[config.mk]
export PLATFORM = ihp-sg13g2
export DESIGN_NAME = hazard_scoreboard
export DESIGN_NICKNAME = d
export VERILOG_FILES = /design/src/rtl/hazard_scoreboard.sv
export SDC_FILE = /design/constraint.sdc
export NUM_CORES = 1
export LEC_CHECK = 0
export BUFFER_PORTS_ARGS = -buffer_cell sg13g2_buf_1
export CORE_MARGIN = 24
export CORE_UTILIZATION = 55
export DETAILED_ROUTE_END_ITERATION = 6
export GPL_TIMING_DRIVEN = 1
export PLACE_DENSITY = 0.95
export SKIP_CTS_REPAIR_TIMING = 1
export SLEW_MARGIN = 5
export SYNTH_ARGS = -nofsm -noshare
export SYNTH_HDL_FRONTEND = slang
export SYNTH_SLANG_ARGS = --single-unit
export TNS_END_PERCENT = 30
[constraint.sdc]
create_clock -name clk -period 2.7 [get_ports clk]
set_input_delay 0.135 -clock clk [delete_from_list [all_inputs] [get_ports clk]]
set_output_delay 0.135 -clock clk [all_outputs]
set_load 0.02 [all_outputs]
[src/rtl/hazard_scoreboard.sv]
// Data-hazard unit: a shadow pipeline of destination registers drives operand
// forwarding selects, load-use stalls, memory-wait freeze and a stall counter.
module hazard_scoreboard #(
  parameter  int REG_AW             = 2,
  parameter  int DEPTH              = 3,
  parameter  int LOAD_READY_STAGE   = 2,
  parameter  bit ZERO_REG_HARDWIRED = 1'b0,
  localparam int FW                 = $clog2(DEPTH + 1)
) (
  input  logic              clk,
  input  logic              reset_n,
  input  logic              id_valid,
  input  logic [REG_AW-1:0] id_rs,
  input  logic [REG_AW-1:0] id_rt,
  input  logic              id_use_rs,
  input  logic              id_use_rt,
  input  logic              id_reg_write,
  input  logic [REG_AW-1:0] id_rd,
  input  logic              id_is_load,
  input  logic              flush,
  input  logic              mem_ready,
  output logic              stall,
  output logic [FW-1:0]     fwd_rs,
  output logic [FW-1:0]     fwd_rt,
  output logic [15:0]       stall_count
);

  typedef struct packed {
    logic              v;
    logic              wr;
    logic [REG_AW-1:0] rd;
    logic              ld;
  } shadow_t;

  typedef shadow_t [DEPTH:1] shadow_vec_t;

  typedef struct packed {
    logic          hz;
    logic [FW-1:0] fwd;
  } lookup_t;

  shadow_vec_t sh;
  lookup_t     lk_rs;
  lookup_t     lk_rt;
  logic        load_use;

  // The youngest matching stage wins; a load that is too young stalls instead.
  function automatic lookup_t lookup(shadow_vec_t s, logic [REG_AW-1:0] r, logic active);
    lookup_t res;
    logic    found;
    // NOTE: every result field gets a default before any branch, so the
    // combinational logic built from this never has to remember a value.
    res   = '0;
    found = 1'b0;
    if (active && !(ZERO_REG_HARDWIRED && r == '0)) begin
      for (int k = 1; k <= DEPTH; k++) begin
        if (!found && s[k].v && s[k].wr && s[k].rd == r) begin
          found = 1'b1;
          if (s[k].ld && k < LOAD_READY_STAGE) res.hz = 1'b1;
          else                                 res.fwd = FW'(k);
        end
      end
    end
    return res;
  endfunction

  always_comb begin
    lk_rs    = lookup(sh, id_rs, id_valid && id_use_rs);
    lk_rt    = lookup(sh, id_rt, id_valid && id_use_rt);
    load_use = lk_rs.hz | lk_rt.hz;
    stall    = load_use | !mem_ready;
    fwd_rs   = lk_rs.fwd;
    fwd_rt   = lk_rt.fwd;
  end

  always_ff @(posedge clk or negedge reset_n) begin
    if (!reset_n) begin
      // NOTE: the shadow pipeline is control state, not storage; clearing it
      // is what guarantees no stale hazard or forward right after reset.
      sh          <= '0;
      stall_count <= '0;
    end else if (mem_ready) begin
      // NOTE: non-blocking assignments let every stage read its predecessor's
      // old value, so the shift works regardless of statement order.
      sh[1] <= '{v:  id_valid && !load_use && !flush,
                 wr: id_reg_write,
                 rd: id_rd,
                 ld: id_is_load};
      for (int k = 2; k <= DEPTH; k++) sh[k] <= sh[k-1];
      if (load_use && stall_count != 16'hFFFF) stall_count <= stall_count + 16'd1;
    end
  end

endmodule
[ihp-sg13g2_excerpts/config.mk]
# Excerpt of ihp-sg13g2/config.mk
# The design's config.mk overrides what is set with ?=.
export DONT_USE_CELLS += \
sg13g2_lgcp_1 \
sg13g2_sighold \
sg13g2_slgcp_1 \
sg13g2_dfrbp_2
export CORE_MARGIN ?= 17.5
export PLACE_DENSITY ?= 0.65
export MIN_ROUTING_LAYER    ?= Metal2
export MAX_ROUTING_LAYER    ?= Metal5
[ihp-sg13g2_excerpts/tech.lef]
# Excerpt of ihp-sg13g2/lef/sg13g2_tech.lef
LAYER Metal1
  TYPE ROUTING ;
  DIRECTION HORIZONTAL ;
  PITCH 0.42 ;
  WIDTH 0.16 ;
END Metal1
LAYER Metal2
  TYPE ROUTING ;
  DIRECTION VERTICAL ;
  PITCH 0.48 ;
  WIDTH 0.20 ;
END Metal2
LAYER Metal3
  TYPE ROUTING ;
  DIRECTION HORIZONTAL ;
  PITCH 0.42 ;
  WIDTH 0.20 ;
END Metal3
LAYER Metal4
  TYPE ROUTING ;
  DIRECTION VERTICAL ;
  PITCH 0.48 ;
  WIDTH 0.20 ;
END Metal4
LAYER Metal5
  TYPE ROUTING ;
  DIRECTION HORIZONTAL ;
  PITCH 0.42 ;
  WIDTH 0.20 ;
END Metal5
# Excerpt of ihp-sg13g2/lef/sg13g2_stdcell.lef
SITE CoreSite
  CLASS CORE ;
  SIZE 0.48 BY 3.78 ;
END CoreSite
[ihp-sg13g2_excerpts/setRC.tcl]
# Excerpt of ihp-sg13g2/setRC.tcl
# Resistance in kohm and capacitance in pF, per um of wire. Final timing uses extracted values instead.
set_layer_rc -layer Metal2 -resistance 2.53519E-03 -capacitance 1.69121E-04
set_layer_rc -layer Metal3 -resistance 1.54329E-03 -capacitance 1.82832E-04
set_layer_rc -layer Metal4 -resistance 6.31424E-04 -capacitance 1.66454E-04
set_layer_rc -layer Metal5 -resistance 6.84051E-04 -capacitance 8.57431E-05
set_wire_rc -signal -resistance 2.07259E-03 -capacitance 1.73072E-04
set_wire_rc -clock -resistance 2.48603E-03 -capacitance 1.44812E-04
[ihp-sg13g2_excerpts/cells.lib]
/* An excerpt, not the whole library; the values are those that the flow read. It holds, for a
   selection of cell families, the type with the most total area after synthesis of run 1. Some
   cells of the worst setup path after layout of run 1 are included. Delay tables are given for some
   arcs of that path. Where several tables fit an arc's edges, the slowest sets its delay; tables
   that set no delay on this path are left out. The other tables are samples, cut to their first
   index points. Other cells, attributes and tables are omitted. */
/* ihp-sg13g2/lib/sg13g2_stdcell_typ_1p20V_25C.lib */
library (sg13g2_stdcell_typ_1p20V_25C) {
  delay_model : table_lookup;
  capacitive_load_unit (1,pf);
  leakage_power_unit : "1pW";
  time_unit : "1ns";
  voltage_unit : "1V";
  input_threshold_pct_fall : 50;
  input_threshold_pct_rise : 50;
  nom_temperature : 25;
  nom_voltage : 1.2;
  output_threshold_pct_fall : 50;
  output_threshold_pct_rise : 50;
  slew_lower_threshold_pct_fall : 20;
  slew_lower_threshold_pct_rise : 20;
  slew_upper_threshold_pct_fall : 80;
  slew_upper_threshold_pct_rise : 80;
  operating_conditions (sg13g2_stdcell_typ_1p20V_25C) {
    process : 1;
    temperature : 25;
    voltage : 1.2;
  }
  power_lut_template (POWER_7x7ds1) {
    variable_1 : input_transition_time;
    variable_2 : total_output_net_capacitance;
  }
  lu_table_template (TIMING_DELAY_7x7ds1) {
    variable_1 : input_net_transition;
    variable_2 : total_output_net_capacitance;
  }
  power_lut_template (passive_POWER_7x1ds1) {
    variable_1 : input_transition_time;
  }
  cell (sg13g2_a221oi_1) {
    area : 14.5152;
    pin (Y) {
      direction : "output";
      function : "!((A1*A2)+(B1*B2)+C1)";
      timing () {
        related_pin : "A1";
        timing_sense : negative_unate;
        timing_type : combinational;
        when : "(A2 * B1 * !B2 * !C1)";
        cell_rise (TIMING_DELAY_7x7ds1) {
          index_1 ("0.0186, 0.0966, 0.174, 0.3294, 0.6408, 1.263, 2.5074");
          index_2 ("0.001, 0.0234, 0.039, 0.0648, 0.108, 0.18, 0.3");
          values ( \
            "0.10679, 0.30735, 0.444921, 0.671691, 1.05128, 1.68375, 2.7378", \
            "0.135137, 0.3378, 0.475713, 0.703604, 1.08316, 1.71695, 2.77014", \
            "0.154811, 0.360753, 0.498959, 0.72667, 1.1073, 1.73988, 2.79421", \
            "0.183059, 0.401952, 0.541986, 0.770378, 1.15091, 1.784, 2.83895", \
            "0.219355, 0.471195, 0.61993, 0.854234, 1.2376, 1.87153, 2.92674", \
            "0.256057, 0.574737, 0.74316, 0.998888, 1.39894, 2.04265, 3.09675", \
            "0.29415, 0.717137, 0.92849, 1.22462, 1.67253, 2.3567, 3.43885" \
          );
        }
      }
    }
    pin (A1) {
      direction : "input";
      capacitance : 0.00296655;
      rise_capacitance : 0.00294125;
      fall_capacitance : 0.00299185;
    }
    pin (A2) {
      direction : "input";
      capacitance : 0.00300247;
      rise_capacitance : 0.00305076;
      fall_capacitance : 0.00295419;
    }
    pin (B1) {
      direction : "input";
      capacitance : 0.00292453;
      rise_capacitance : 0.00291621;
      fall_capacitance : 0.00293285;
    }
    pin (B2) {
      direction : "input";
      capacitance : 0.00302059;
      rise_capacitance : 0.00308525;
      fall_capacitance : 0.00295594;
    }
    pin (C1) {
      direction : "input";
      capacitance : 0.0028559;
      rise_capacitance : 0.00293337;
      fall_capacitance : 0.00277843;
    }
  }
  cell (sg13g2_buf_1) {
    area : 7.2576;
    pin (X) {
      direction : "output";
      function : "A";
      timing () {
        related_pin : "A";
        timing_sense : positive_unate;
        timing_type : combinational;
        cell_rise (TIMING_DELAY_7x7ds1) {
          index_1 ("0.0186, 0.0966, 0.174, 0.3294, 0.6408, 1.263, 2.5074");
          index_2 ("0.001, 0.0234, 0.039, 0.0648, 0.108, 0.18, 0.3");
          values ( \
            "0.0497009, 0.115315, 0.158891, 0.230819, 0.350969, 0.551218, 0.884669", \
            "0.0829743, 0.149228, 0.192875, 0.26469, 0.385024, 0.585176, 0.91895", \
            "0.103788, 0.170779, 0.214343, 0.286279, 0.406452, 0.606907, 0.940268", \
            "0.132908, 0.202704, 0.246186, 0.317797, 0.437829, 0.63809, 0.971759", \
            "0.172056, 0.249008, 0.292117, 0.363637, 0.483223, 0.683356, 1.01661", \
            "0.224761, 0.315172, 0.358203, 0.429152, 0.5489, 0.747993, 1.08054", \
            "0.295565, 0.406667, 0.45348, 0.525325, 0.64542, 0.845755, 1.1786" \
          );
        }
      }
    }
    pin (A) {
      direction : "input";
      capacitance : 0.00226339;
      rise_capacitance : 0.00229273;
      fall_capacitance : 0.00223405;
    }
  }
  cell (sg13g2_dfrbpq_1) {
    area : 48.9888;
    cell_leakage_power : 510.516;
    pin (Q) {
      direction : "output";
      function : "IQ";
    }
    pin (CLK) {
      direction : "input";
      capacitance : 0.00276968;
      rise_capacitance : 0.00296935;
      fall_capacitance : 0.00253673;
      internal_power () {
        rise_power (passive_POWER_7x1ds1) {
          index_1 ("0.0186, 0.0966, 0.174");
          values ( \
            "0.0110468, 0.0106605, 0.0106869" \
          );
        }
      }
    }
    pin (D) {
      direction : "input";
      capacitance : 0.00141962;
      rise_capacitance : 0.00140953;
      fall_capacitance : 0.00142972;
    }
    pin (RESET_B) {
      direction : "input";
      capacitance : 0.00508666;
      rise_capacitance : 0.00509659;
      fall_capacitance : 0.00507838;
    }
    ff (IQ,IQN) {
      clear : "RESET_B'";
      clocked_on : "CLK";
      next_state : "D";
    }
  }
  cell (sg13g2_mux2_1) {
    area : 18.144;
    cell_leakage_power : 246.339;
    pin (X) {
      direction : "output";
      function : "(!S*A0)+(S*A1)";
    }
    pin (A0) {
      direction : "input";
      capacitance : 0.00278055;
      rise_capacitance : 0.00282301;
      fall_capacitance : 0.00273808;
    }
    pin (A1) {
      direction : "input";
      capacitance : 0.00288461;
      rise_capacitance : 0.0029269;
      fall_capacitance : 0.00284232;
    }
    pin (S) {
      direction : "input";
      capacitance : 0.00505031;
      rise_capacitance : 0.00509659;
      fall_capacitance : 0.00500403;
    }
  }
  cell (sg13g2_nand4_1) {
    area : 10.8864;
    cell_leakage_power : 91.5718;
    pin (Y) {
      direction : "output";
      function : "!(A*B*C*D)";
    }
    pin (A) {
      direction : "input";
      capacitance : 0.00287103;
      rise_capacitance : 0.00290247;
      fall_capacitance : 0.00283958;
    }
    pin (B) {
      direction : "input";
      capacitance : 0.00301034;
      rise_capacitance : 0.00310698;
      fall_capacitance : 0.00291369;
    }
    pin (C) {
      direction : "input";
      capacitance : 0.00302907;
      rise_capacitance : 0.00313842;
      fall_capacitance : 0.00291972;
    }
    pin (D) {
      direction : "input";
      capacitance : 0.00299934;
      rise_capacitance : 0.00312127;
      fall_capacitance : 0.00287742;
    }
  }
  cell (sg13g2_xnor2_1) {
    area : 14.5152;
    cell_leakage_power : 194.767;
    pin (Y) {
      direction : "output";
      function : "!(A^B)";
      timing () {
        related_pin : "A";
        timing_sense : non_unate;
        timing_type : combinational;
        cell_rise (TIMING_DELAY_7x7ds1) {
          index_1 ("0.0186, 0.0966, 0.174, 0.3294, 0.6408, 1.263, 2.5074");
          index_2 ("0.001, 0.0234, 0.039, 0.0648, 0.108, 0.18, 0.3");
          values ( \
            "0.0543961, 0.186415, 0.276347, 0.425112, 0.673708, 1.0878, 1.77715", \
            "0.0819378, 0.218583, 0.308879, 0.457737, 0.706543, 1.12047, 1.81123", \
            "0.0990472, 0.246367, 0.337443, 0.486359, 0.735361, 1.15033, 1.8393", \
            "0.12188, 0.295512, 0.392438, 0.544284, 0.793939, 1.20834, 1.89846", \
            "0.150674, 0.374493, 0.486539, 0.652652, 0.911142, 1.32857, 2.01918", \
            "0.186094, 0.487448, 0.627663, 0.825129, 1.11529, 1.55645, 2.25615", \
            "0.232454, 0.638056, 0.827124, 1.08221, 1.43543, 1.94333, 2.70026" \
          );
        }
      }
      internal_power () {
        related_pin : "B";
        rise_power (POWER_7x7ds1) {
          index_1 ("0.0186, 0.0966, 0.174");
          index_2 ("0.001, 0.0234, 0.039");
          values ( \
            "0.00795466, 0.0079216, 0.00774113", \
            "0.00761747, 0.00777512, 0.00773681", \
            "0.00762305, 0.00778906, 0.00773407" \
          );
        }
      }
    }
    pin (A) {
      direction : "input";
      capacitance : 0.00562179;
      rise_capacitance : 0.00565498;
      fall_capacitance : 0.0055886;
    }
    pin (B) {
      direction : "input";
      capacitance : 0.00508831;
      rise_capacitance : 0.00510961;
      fall_capacitance : 0.00506701;
    }
  }
}
=== Word level (Yosys, flattened, before mapping) ===
Index checks and enable logic that the tools add are counted.

* Input port bits: 15
* Output and inout port bits: 21
* Logic and storage cells: 67
* Bits in registers: 29

* Reduce and logical (&&, ||, !) cells: 28
* $add $sub $neg: 1
* Equality and inequality tests: 7
* Bitwise logic cells: 2
* Muxes and demuxes: 18

{| class="wikitable"
|+ Operator list
! operator !! number
|-
| $logic_and 1x1->1 || 20
|-
| $add 16x1->16 const B || 1
|-
| $ne 16x16->1 const B || 1
|-
| $eq 2x2->1 || 6
|-
| $mux 3 || 4
|-
| $mux 1 || 10
|-
| $mux 2 || 4
|-
| $logic_not 1->1 || 7
|-
| $or 1x1->1 || 2
|-
| $reduce_and 2->1 || 1
|}

=== Logic depth before layout (Yosys ltp) ===
Gate-level depths: netlist of run 1.

* Depth in word-level cells: 20
* Mapped depth: 6
* Mapped depth without buffers: 5

=== Worst setup path before layout of run 1 ===
No wires, ideal clock.

* Path type: register -> register
* From: register sh[2] (netlist bit)
* To: register stall_count[2]
* Cell stages (with the launch flop): 7
* Slack: 1.429 ns
* Arrival: 1.146 ns
* Required time: 2.574 ns
* Clock period less this slack: 1.271 ns
* Setup time: 0.126 ns
* Buffers on the path: 1
* Cells stage by stage: dfrbpq_1 > xnor2_1 > nand4_1 > a221oi_1 > buf_2 > nand3_1 > xnor2_1

* Word-level cells in the longest chain between the ends: 7
* Elaborated cells between the ends (all ways): 11
* Those cells by class: eq/ne (2); mux (4); bitwise (1); reduce/logical (4)

{| class="wikitable"
|+ RTL lines
! what !! RTL line !! text
|-
| start: declaration || 42 || <nowiki>shadow_vec_t sh;</nowiki>
|-
| $eq 2x2->1 || 57 || <nowiki>if (!found && s[k].v && s[k].wr && s[k].rd == r) begin</nowiki>
|-
| $logic_and 1x1->1 || 57 ||
|-
| $mux 3 || 57 ||
|-
| $mux 3 || 55 || <nowiki>if (active && !(ZERO_REG_HARDWIRED && r == '0)) begin</nowiki>
|-
| $or 1x1->1 * || 70 || <nowiki>load_use = lk_rs.hz | lk_rt.hz;</nowiki>
|-
| $logic_and 1x1->1 * || 90 || <nowiki>if (load_use && stall_count != 16'hFFFF) stall_count <= stall_count + 16'd1;</nowiki>
|-
| $reduce_and 2->1 (no line) * || n/a ||
|-
| end signal: assignment || 90 ||
|-
| end: declaration || 25 || <nowiki>output logic [15:0] stall_count</nowiki>
|}

Every way passes the cells marked *; elsewhere a longest branch is shown, timed or not.
A chain may end at the register's enable or synchronous reset.

=== Final worst setup path of run 1 ===
* From: register sh[1] (netlist bit)
* To: register stall_count[3]

The elaborated chain is that of the path after synthesis.

=== The excerpt's cells in the synthesized netlist of run 1 ===
{| class="wikitable"
|+ Instances and area
! cell !! number !! area of all instances (um^2)
|-
| dfrbpq_1 || 29 || 1420.7
|-
| xnor2_1 || 17 || 246.8
|-
| mux2_1 || 12 || 217.7
|-
| nand4_1 || 8 || 87.1
|-
| a221oi_1 || 1 || 14.5
|-
| buf_1 || 2 || 14.5
|-
| other types (16) || 62 || 613.2
|-
| total || 131 || 2614.5
|}

=== Worst setup path after layout of run 1, arc by arc ===
Loads are pin plus wire capacitance. Wire resistance can move a delay away from a plain table lookup.

* Path type: register -> register
* Launch clock arrival: 0.2234 ns

{| class="wikitable"
|+ Arcs
! cell !! arc !! edges !! wire delay to the input (ns) !! slew at the input (ns) !! load capacitance (pF) !! arc delay (ns) !! arrival at the output (ns)
|-
| dfrbpq_1 || CLK->Q || rise->rise || 0.0000 || 0.0446 || 0.0204 || 0.2255 || 0.4489
|-
| xnor2_1 || A->Y || rise->rise || 0.0002 || 0.0904 || 0.0099 || 0.1337 || 0.5828
|-
| nand4_1 || C->Y || rise->fall || 0.0001 || 0.1145 || 0.0141 || 0.2162 || 0.7991
|-
| a221oi_1 || A1->Y || fall->rise || 0.0002 || 0.1868 || 0.0318 || 0.4385 || 1.2378
|-
| buf_1 || A->X || rise->rise || 0.0005 || 0.4476 || 0.0338 || 0.2490 || 1.4873
|-
| nand4_1 || D->Y || rise->fall || 0.0003 || 0.1456 || 0.0060 || 0.1613 || 1.6489
|-
| xnor2_1 || B->Y || fall->fall || 0.0001 || 0.1129 || 0.0022 || 0.1136 || 1.7625
|}

* Arrival: 1.7626 ns
* Required time: 2.8115 ns
* Slack: 1.0490 ns

==> reports/metrics.cfg, run 1 <==
[status]
outcome = finished clean

[route]
drc = 0
routedWlPerCell_um = 26.8
ant_nets = 0
drt_iter0_markers = 79
wirelength_mm = 4.87
vias = 1126
drtPass1Iterations = 4
viasPerCell = 6.19

[synthesis]
synth_top_area_share_pct = 54.3
syn-num-nets = 146
synth_compound_area_share_pct = 2.56
yosysMostFrequentCell = dfrbpq_1
synth_simple_gate_area_share_pct = 19.0
syn_inst = 131
ys_ff_latch = 29
yosys_warnings = 1
synth_comb_area_leader = simple AND/OR/NAND/NOR gates
avgSynthCellArea_sq_um = 20.0
synth-xor-area-share_pct = 14.4
ys_seq_area_share_pct = 54.3
ys.flop_type = dfrbpq_1
synth_commonest_cells = 29 x dfrbpq_1, 17 x xnor2_1, 12 x mux2_1
synth_top_cell_by_area = dfrbpq_1
synth_area_sq_um = 2610
synth_area_leaders = dfrbpq_1 54%, xnor2_1 9.4%, mux2_1 8.3%
synthMuxAreaShare_pct = 8.33
synth_cell_types = 22

[floorplan]
rows = 17
io_pins = 36
tapCellCount = 0
die_x_um = 117
initial_core_util_pct = 59.3
design.core.area_sq_um = 4410
design.die.area_sq_um = 13700
die_h_um = 117

[setup_path]
startpoint_type = flip-flop
critical_path_buf_inv_count = 1
r2r-end = stall_count[3]
cp.arrival_ps = 1760
end_kind = flip-flop
criticalPathCategory = flip-flop to flip-flop
reg2reg_depth = 6
critPathTopFamily = compound AO/OA/AOI/OAI gates
r2r_start = sh[1]
cp.required_ps = 2810
cpPeakStageDelay_ps = 440
crit_chain = xnor2_1 -> nand4_1 -> a221oi_1 -> buf_1 -> nand4_1 -> xnor2_1
path_max_fanout = 8
rrSetupSlack_ps = 1050
cp_slowest_cell = a221oi_1

[sta]
rsz0062_at_grt = no
setup-violations-final = 0
maxSlewHeadroom_pct = 82.1
fmax_mhz = 606
setup_tns_ps = 0
hold_viol_final = 0
period_share_pct = 61.1
tightest_slew_ps = 448
drv_fanout = 0
clock-skew-final_ps = 9.65
finalMaxSlewViolations = 0
fin_crit_ps = 1650

[min_path]
hp-start = id_is_load
hold_end = sh[0]
hold_depth = 3
hold_path.class = input port to flip-flop

[cts]
root_buffer = buf_2
cts_num_sinks = 29
cts_tree = done
clock_latency_ps = 230
clk_pin_slew_worst_paths_ps = 50
cts_made_buffers = 9
htree_levels = 3
clock_tree.buffer_depth = 2

[global_route]
grt_pass1_vias = 1155
grt_pass1_wl_mm = 7.74
track_usage_pct = 5.27
grt_start_max_net_pins = 9
metal4_usage_pct = 0.372
grt_util_metal3_pct = 8.08
busiest_layer = Metal2
grt_overflow = 0
gr-usage-metal2_pct = 13.3
antenna_found_initial = 0

[placement]
io_buffers = 35
place_area_sq_um = 2900
dp_hpwl_mm = 4.02
gp_congestion = 0.546
placedCellCount = 170

[cells_and_area]
syn2layout_area_growth_pct = 14.5
final_area_sq_um = 2990
drive_gt1_share_pct = 4.95
nets = 196
n_antenna_cell = 0
fin_cells = 182

[pwr]
seq_power_share_pct = 72.6
peakVddDrop_mv = 1.83
power_frac_clock_pct = 19.1
combinationalPowerShare_pct = 8.2
p_int_uw = 716
p_leak_nw = 102
switchingPower_uw = 152
p_per_area_nw_per_um2 = 290
switching_share_pct = 17.5

[job]
drv_cap = 0

-- sequential cells by signal, summed over array words and instances (netlist names) --
name,flops
stall_count,16
sh,13
-- stage by stage --
stage	power, mW	worst slack [ps]	util, %	hold slack (ps)
floorplan	0.680	1430	-	232
global placement	0.704	1160	65.7	280
detailed placement	0.710	1050	65.7	293
CTS	0.872	1050	67.9	52.7
global route	0.903	858	67.9	56.5
finish	0.867	1050	67.9	65.3
-- kinds of logic (layout without fill, tap and decap cells) --
| kind of cell | count (synthesis) | count (layout) |
|---|---|---|
| simple gates | 53 | 53 |
| flops | 29 | 29 |
| buf+inv | 5 | 56 |
| xor+xnor | 26 | 26 |
| compound gates | 6 | 6 |
| mux | 12 | 12 |
-- per-layer routing --
metal | wire, um | up-vias
Metal1 | - | 583
Metal2 | 2540 | 509
Metal3 | 2160 | 34
Metal4 | 176 | 0
Metal5 | 0 | -
-- worst register-to-register path: stages, from the launching register on --
cell and delay [ps]:
dfrbpq_1 230, xnor2_1 130, nand4_1 220, a221oi_1 440, buf_1 250, nand4_1 160
xnor2_1 110
-- cells in the final DEF, fill, tap and decap left out --
master,netlist,final
a21o_1,1,1
a221oi_1,1,1
a22oi_1,2,2
and2_1,3,3
and3_1,5,5
and4_1,2,2
buf_1,2,42
buf_2,1,9
dfrbpq_1,29,29
inv_1,2,5
mux2_1,12,12
nand2_1,11,11
nand2b_1,1,1
nand3_1,8,8
nand3b_1,1,1
nand4_1,8,8
nor2_1,7,7
nor3_1,6,6
nor4_1,1,1
o21ai_1,2,2
xnor2_1,17,17
xor2_1,9,9
-- power by group through the flow --
stage | logic [mW] | registers [mW] | clock network (mW)
after floorplan | 0.0441 | 0.636 | 0
after global placement | 0.0669 | 0.637 | 0
after detailed placement | 0.0714 | 0.639 | 0
after CTS | 0.0717 | 0.631 | 0.170
after global routing | 0.0790 | 0.632 | 0.191
final | 0.0713 | 0.630 | 0.166
-- cell type report --
class / instances / area, sq um
sequential: 29 / 1420
clock buffer: 9 / 81.6
inverter: 2 / 10.9
fill: 218 / 1420
clock inverter: 3 / 16.3
multi-input combinational: 97 / 1160
timing repair buffer: 42 / 305
-- worst max path at each step --
| stage | start | endpoint | slack [ps] | cells after the start |
|---|---|---|---|---|
| 2_1_floorplan | sh[2] | stall_count[2] | 1430 | 6 |
| 3_3_place_gp | id_rt[1] | stall_count[3] | 1160 | 7 |
| 3_5_place_dp | id_rs[0] | stall_count[3] | 1050 | 7 |
| 4_1_cts | sh[1] | stall_count[3] | 1050 | 6 |
| 5_1_grt | sh[1] | stall_count[3] | 860 | 6 |
| 6_report | sh[1] | stall_count[3] | 1050 | 6 |
(Power assumes the default switching activity.)
==> run 2: changes to the inputs <==
- CORE_UTILIZATION: 55 -> 48
- PLACE_DENSITY: 0.95 -> 0.88
- clock period: 2.7 -> 1.4 ns (I/O delays scaled with it)
==> run 2 against run 1 <==
Sequential share of layout area fell by 2.1 points. Worst hold slack worse by 49 ps. Critical path depth is 1 higher. Via count is 2.8% higher. Clock-buffer cell count unchanged.
==> reports/metrics.cfg, run 2 (synthesis results as in run 1) <==
[global_route]
busiest_layer = Metal2
antenna_found_initial = 0  ; unchanged
grt_start_max_net_pins = 9  ; unchanged
grt_overflow = 0  ; unchanged
grt_pass1_wl_mm = 7.86  ; +1.6%
gr-usage-metal2_pct = 12.5  ; -0.75 points
grt_pass1_vias = 1239  ; +7.3%
track_usage_pct = 5.05  ; -0.22 points
grt_util_metal3_pct = 8.18  ; +0.10 points
metal4_usage_pct = 0  ; -0.37 points

[cells_and_area]
mostFrequentLayoutCells = 50 x buf_1, 28 x dfrbpq_1, 17 x xnor2_1, 12 x mux2_1, 11 x nand2_1
syn2layout_area_growth_pct = 19.8
reg_top3 = stall_count x16, sh x13
final_area_sq_um = 3130  ; +4.7%
nets = 206  ; +5.1%
fin_cells = 192  ; +5.5%
final_common_cell = buf_1
n_antenna_cell = 0  ; unchanged
drive_gt1_share_pct = 7.29  ; +2.3 points
largest_register = stall_count
largest_register_ffs = 16  ; unchanged

[route]
vias = 1157  ; +2.8%
viasPerCell = 6.03  ; -2.6%
wirelength_mm = 5.16  ; +5.9%
routedWlPerCell_um = 26.9  ; +0.41%
drc = 0  ; unchanged
drtPass1Iterations = 4  ; unchanged
ant_nets = 0  ; unchanged
drt_iter0_markers = 61  ; -23%

[placement]
place_area_sq_um = 2920  ; +1.0%
io_buffers = 35  ; unchanged
gp_congestion = 0.545  ; -0.33%
pre_cts_slack_ps = 8.33  ; -1040 ps
dp_hpwl_mm = 4.08  ; +1.6%
placedCellCount = 174  ; +2.4%

[sta]
rsz0062_at_grt = yes
finalMaxSlewViolations = 0  ; unchanged
fmax_mhz = 769  ; +27%
hold_viol_final = 0  ; unchanged
period_share_pct = 92.9  ; +32 points
tightest_slew_ps = 231  ; -216 ps
worst_slack_ps = 99.7  ; -949 ps
setup-violations-final = 0  ; unchanged
clock-skew-final_ps = 4.52  ; -5.13 ps
drv_fanout = 0  ; unchanged
fin_crit_ps = 1300  ; -351 ps
maxSlewHeadroom_pct = 90.8  ; +8.6 points

[setup_path]
r2r_start = sh[2]
end_kind = flip-flop
rrSetupSlack_ps = 100  ; -950 ps
startpoint_type = flip-flop
cp.required_ps = 1500  ; -1310 ps
reg2reg_depth = 7  ; +1
r2r-end = stall_count[8]
cp.arrival_ps = 1400  ; -360 ps
path_max_fanout = 6  ; -2
criticalPathCategory = flip-flop to flip-flop

[floorplan]
design.core.area_sq_um = 5000  ; +13%
die_h_um = 122  ; +4.2%
initial_core_util_pct = 52.3  ; -7.0 points
die_x_um = 122  ; +4.2%
rows = 18  ; +1
tapCellCount = 0  ; unchanged
design.die.area_sq_um = 14800  ; +8.5%
io_pins = 36  ; unchanged

[status]
outcome = finished clean

[cts]
cts_made_buffers = 9  ; unchanged
clock_latency_ps = 220  ; about the same
cts_tree = done
root_buffer = buf_4
clk_pin_slew_worst_paths_ps = 40  ; about the same
cts_num_sinks = 29  ; unchanged
clock_tree.buffer_depth = 2  ; unchanged
htree_levels = 3  ; unchanged

[min_path]
hp-start = id_is_load
hold_path.class = input port to flip-flop
hold_depth = 3  ; unchanged
hold_end = sh[0]

[pwr]
p_per_area_nw_per_um2 = 577  ; +99%
p_leak_nw = 132  ; +29%
peakVddDrop_mv = 4.21  ; +130%

[job]
drv_cap = 0  ; unchanged

## run 2: cell types whose count changed in the layout (fill, tap and decap cells not counted), sizes merged
| cell | delta |
|---|---|
| buf | +10 |
## run 2: worst max-delay path, cell delays in order (launching register included)
cell,delay (ps)
dfrbpq_2,210
xnor2_1,140
nand4_1,190
a221oi_1,210
buf_2,150
buf_1,80
nand3_1,90
xnor2_1,110
## run 2: layout make-up
cell class / count / area [sq um]
fill: 255 / 1860
sequential: 29 / 1420
clock buffer: 9 / 131
inverter: 2 / 10.9
clock inverter: 3 / 16.3
multi-input combinational: 97 / 1170
timing repair buffer: 52 / 381
## run 2: routing by layer
metal   wire [um]  vias up
Metal1          -      606
Metal2       2740      520
Metal3       2320       31
Metal4        107        0
Metal5          0        -
## run 2: worst max path at each step
stage / from / endpoint / slack, ps / cells after the start
floorplan: sh[2] / stall_count[2] / 130 / 6
global placement: sh[1] / stall_count[6] / 150 / 6
detailed placement: sh[2] / stall_count[3] / 8 / 6
CTS: sh[2] / stall_count[3] / -10 / 6
global route: sh[2] / stall_count[13] / -7 / 6
finish: sh[2] / stall_count[8] / 100 / 7
## run 2: power by group
part | switching (mW) | internal [mW]
registers | 0.0324 | 1.18
logic | 0.0736 | 0.0720
clock network | 0.204 | 0.241
total | 0.310 | 1.50
## run 2: metrics by stage
step	setup TNS (ps)	hold slack (ps)	power [mW]	util, %
global placement	0	240	1.36	58.5
detailed placement	0	248	1.37	58.5
floorplan	0	167	1.31	-
CTS	-11.1	20.5	1.81	61.5
global route	-7.26	20.5	1.88	62.7
finish	0	16.8	1.81	62.7
==> run 3: changes to the inputs <==
==> constraint.sdc (replaced) <==
create_clock -name clk -period 1.4 [get_ports clk]
set_input_delay 0.28 -clock clk [delete_from_list [all_inputs] [get_ports clk]]
set_output_delay 0.28 -clock clk [all_outputs]
set_load 0.02 [all_outputs]
==> run 3 against run 2 <==
Die area unchanged. Clock skew barely moved. Sequential cell count stayed put. Largest power group unchanged.
==> reports/metrics.cfg, run 3 (synthesis results as in run 1) <==
[status]
outcome = finished clean

[setup_path]
crit_chain = buf_1 -> buf_1 -> xor2_1 -> nor3_2 -> nor2_1 -> nor3_1 -> buf_1
cpMostUsedCell = buf_1
cpPeakStageDelay_ps = 160  ; -50 ps
path_max_fanout = 2  ; -4
cp.required_ps = 1120  ; -380 ps
cp.arrival_ps = 1050  ; -350 ps
criticalPathCategory = input port to output port
cp_slowest_cell = buf_1
startpoint_type = input port
critPathTopFamily = simple AND/OR/NAND/NOR gates
critical_path_buf_inv_count = 3  ; +1
end_kind = output port

[cells_and_area]
fin_cells = 196  ; +2.1%
n_antenna_cell = 0  ; unchanged
fillCellCount = 259  ; +1.6%
largest_register_ffs = 16  ; unchanged
syn2layout_area_growth_pct = 21.9
reg_top3 = stall_count x16, sh x13
mostFrequentLayoutCells = 53 x buf_1, 27 x dfrbpq_1, 17 x xnor2_1, 12 x mux2_1, 11 x nand2_1
drive_gt1_share_pct = 9.69  ; +2.4 points
final_common_cell = buf_1
nets = 210  ; +1.9%
largest_register = stall_count

[cts]
cts_num_sinks = 29  ; unchanged
cts_tree = done
cts_made_buffers = 9  ; unchanged
clk_pin_slew_worst_paths_ps = 40  ; about the same
clock_tree.buffer_depth = 2  ; unchanged
htree_levels = 3  ; unchanged
clock_latency_ps = 210  ; about the same
root_buffer = buf_4

[sta]
maxSlewHeadroom_pct = 91.2  ; +0.39 points
tightest_slew_ps = 222  ; -9.77 ps
holdWs_ps = 235  ; +218 ps
clock-skew-final_ps = 4.05  ; -0.471 ps
period_share_pct = 95.3  ; +2.4 points
setup-violations-final = 0  ; unchanged
fin_crit_ps = 1330  ; +33.9 ps
hold_viol_final = 0  ; unchanged
rsz0062_at_grt = yes
drv_fanout = 0  ; unchanged
finalMaxSlewViolations = 0  ; unchanged
fmax_mhz = 750  ; -2.5%
setup_tns_ps = 0  ; unchanged

[floorplan]
io_pins = 36  ; unchanged
design.die.area_sq_um = 14800  ; unchanged
tapCellCount = 0  ; unchanged
die_x_um = 122  ; unchanged
die_h_um = 122  ; unchanged
design.core.area_sq_um = 5000  ; unchanged
initial_core_util_pct = 52.3  ; unchanged
rows = 18  ; unchanged

[pwr]
combinationalPowerShare_pct = 8.7  ; +0.6 points
switchingPower_uw = 308  ; -0.64%
switching_share_pct = 17.0  ; -0.13 points
p_int_mw = 1.50  ; +0.29%
seq_power_share_pct = 67.2  ; -0.2 points
p_per_area_nw_per_um2 = 568  ; -1.6%
p_leak_nw = 128  ; -2.7%
power_frac_clock_pct = 24.1  ; -0.5 points
peakVddDrop_mv = 4.88  ; +16%

[route]
routedWlPerCell_um = 25.8  ; -4.2%
wirelength_mm = 5.05  ; -2.2%
vias = 1149  ; -0.69%
drtPass1Iterations = 4  ; unchanged
ant_nets = 0  ; unchanged
viasPerCell = 5.86  ; -2.7%
drc = 0  ; unchanged
drt_iter0_markers = 62  ; +1.6%

[global_route]
antenna_found_initial = 0  ; unchanged
grt_pass1_vias = 1232  ; -0.56%
busiest_layer = Metal2
track_usage_pct = 5.04  ; -0.0070 points
grt_util_metal3_pct = 8.31  ; +0.12 points
metal4_usage_pct = 0  ; unchanged
grt_pass1_wl_mm = 7.88  ; +0.18%
gr-usage-metal2_pct = 12.3  ; -0.19 points
grt_overflow = 0  ; unchanged
grt_start_max_net_pins = 9  ; unchanged

[placement]
io_buffers = 35  ; unchanged
placedCellCount = 183  ; +5.2%
gp_congestion = 0.541  ; -0.59%
dp_hpwl_mm = 4.15  ; +1.7%

[min_path]
hold_path.class = input port to flip-flop

[job]
drv_cap = 0  ; unchanged

[run 3: worst min-delay path: stages]
cell and delay (ps):
buf_1 50, nand2_1 40, o21ai_1 40
[run 3: final timing paths]
check / start / to / slack [ps] / depth (start not counted)
worst max-delay path: id_rs[1] / fwd_rs[1] / 70 / 7
worst min register to register: stall_count[6] / stall_count[6] / 300 / 1
max in group asynchronous: reset_n / sh[7] / 750 / 2
worst max register to register: sh[3] / stall_count[6] / 110 / 7
worst min-delay path: id_is_load / sh[0] / 230 / 3
min in group asynchronous: reset_n / sh[0] / 350 / 1
[run 3: metrics by stage]
| step | utilization [%] | setup WS (ps) | power (mW) | instance area (sq um) |
|---|---|---|---|---|
| floorplan | - | 63.0 | 1.31 | 2610 |
| global placement | 59.9 | -22.6 | 1.37 | 2990 |
| detailed placement | 59.9 | -99.5 | 1.38 | 2990 |
| CTS | 62.9 | 11.7 | 1.81 | 3140 |
| global route | 63.8 | -0.506 | 1.89 | 3190 |
| finish | 63.8 | 65.8 | 1.81 | 3190 |
[run 3: power groups by stage]
stage	clock network, mW	registers [mW]	logic [mW]
after floorplan	0	1.23	0.0850
after global placement	0	1.22	0.142
after detailed placement	0	1.23	0.151
after CTS	0.443	1.22	0.153
after global routing	0.493	1.22	0.173
final	0.436	1.22	0.157
[run 3: layout make-up]
| cell class | count | area [sq um] | share of cell area [%] |
|---|---|---|---|
| clock buffer | 9 | 131 | 4.10 |
| inverter | 2 | 10.9 | 0.341 |
| sequential | 29 | 1420 | 44.7 |
| multi-input combinational | 97 | 1190 | 37.5 |
| timing repair buffer | 56 | 412 | 12.9 |
| clock inverter | 3 | 16.3 | 0.512 |
[run 3: routing by layer]
metal | up-vias | wire, um
Metal1 | 610 | -
Metal2 | 527 | 2650
Metal3 | 12 | 2360
Metal4 | 0 | 40
Metal5 | - | 0
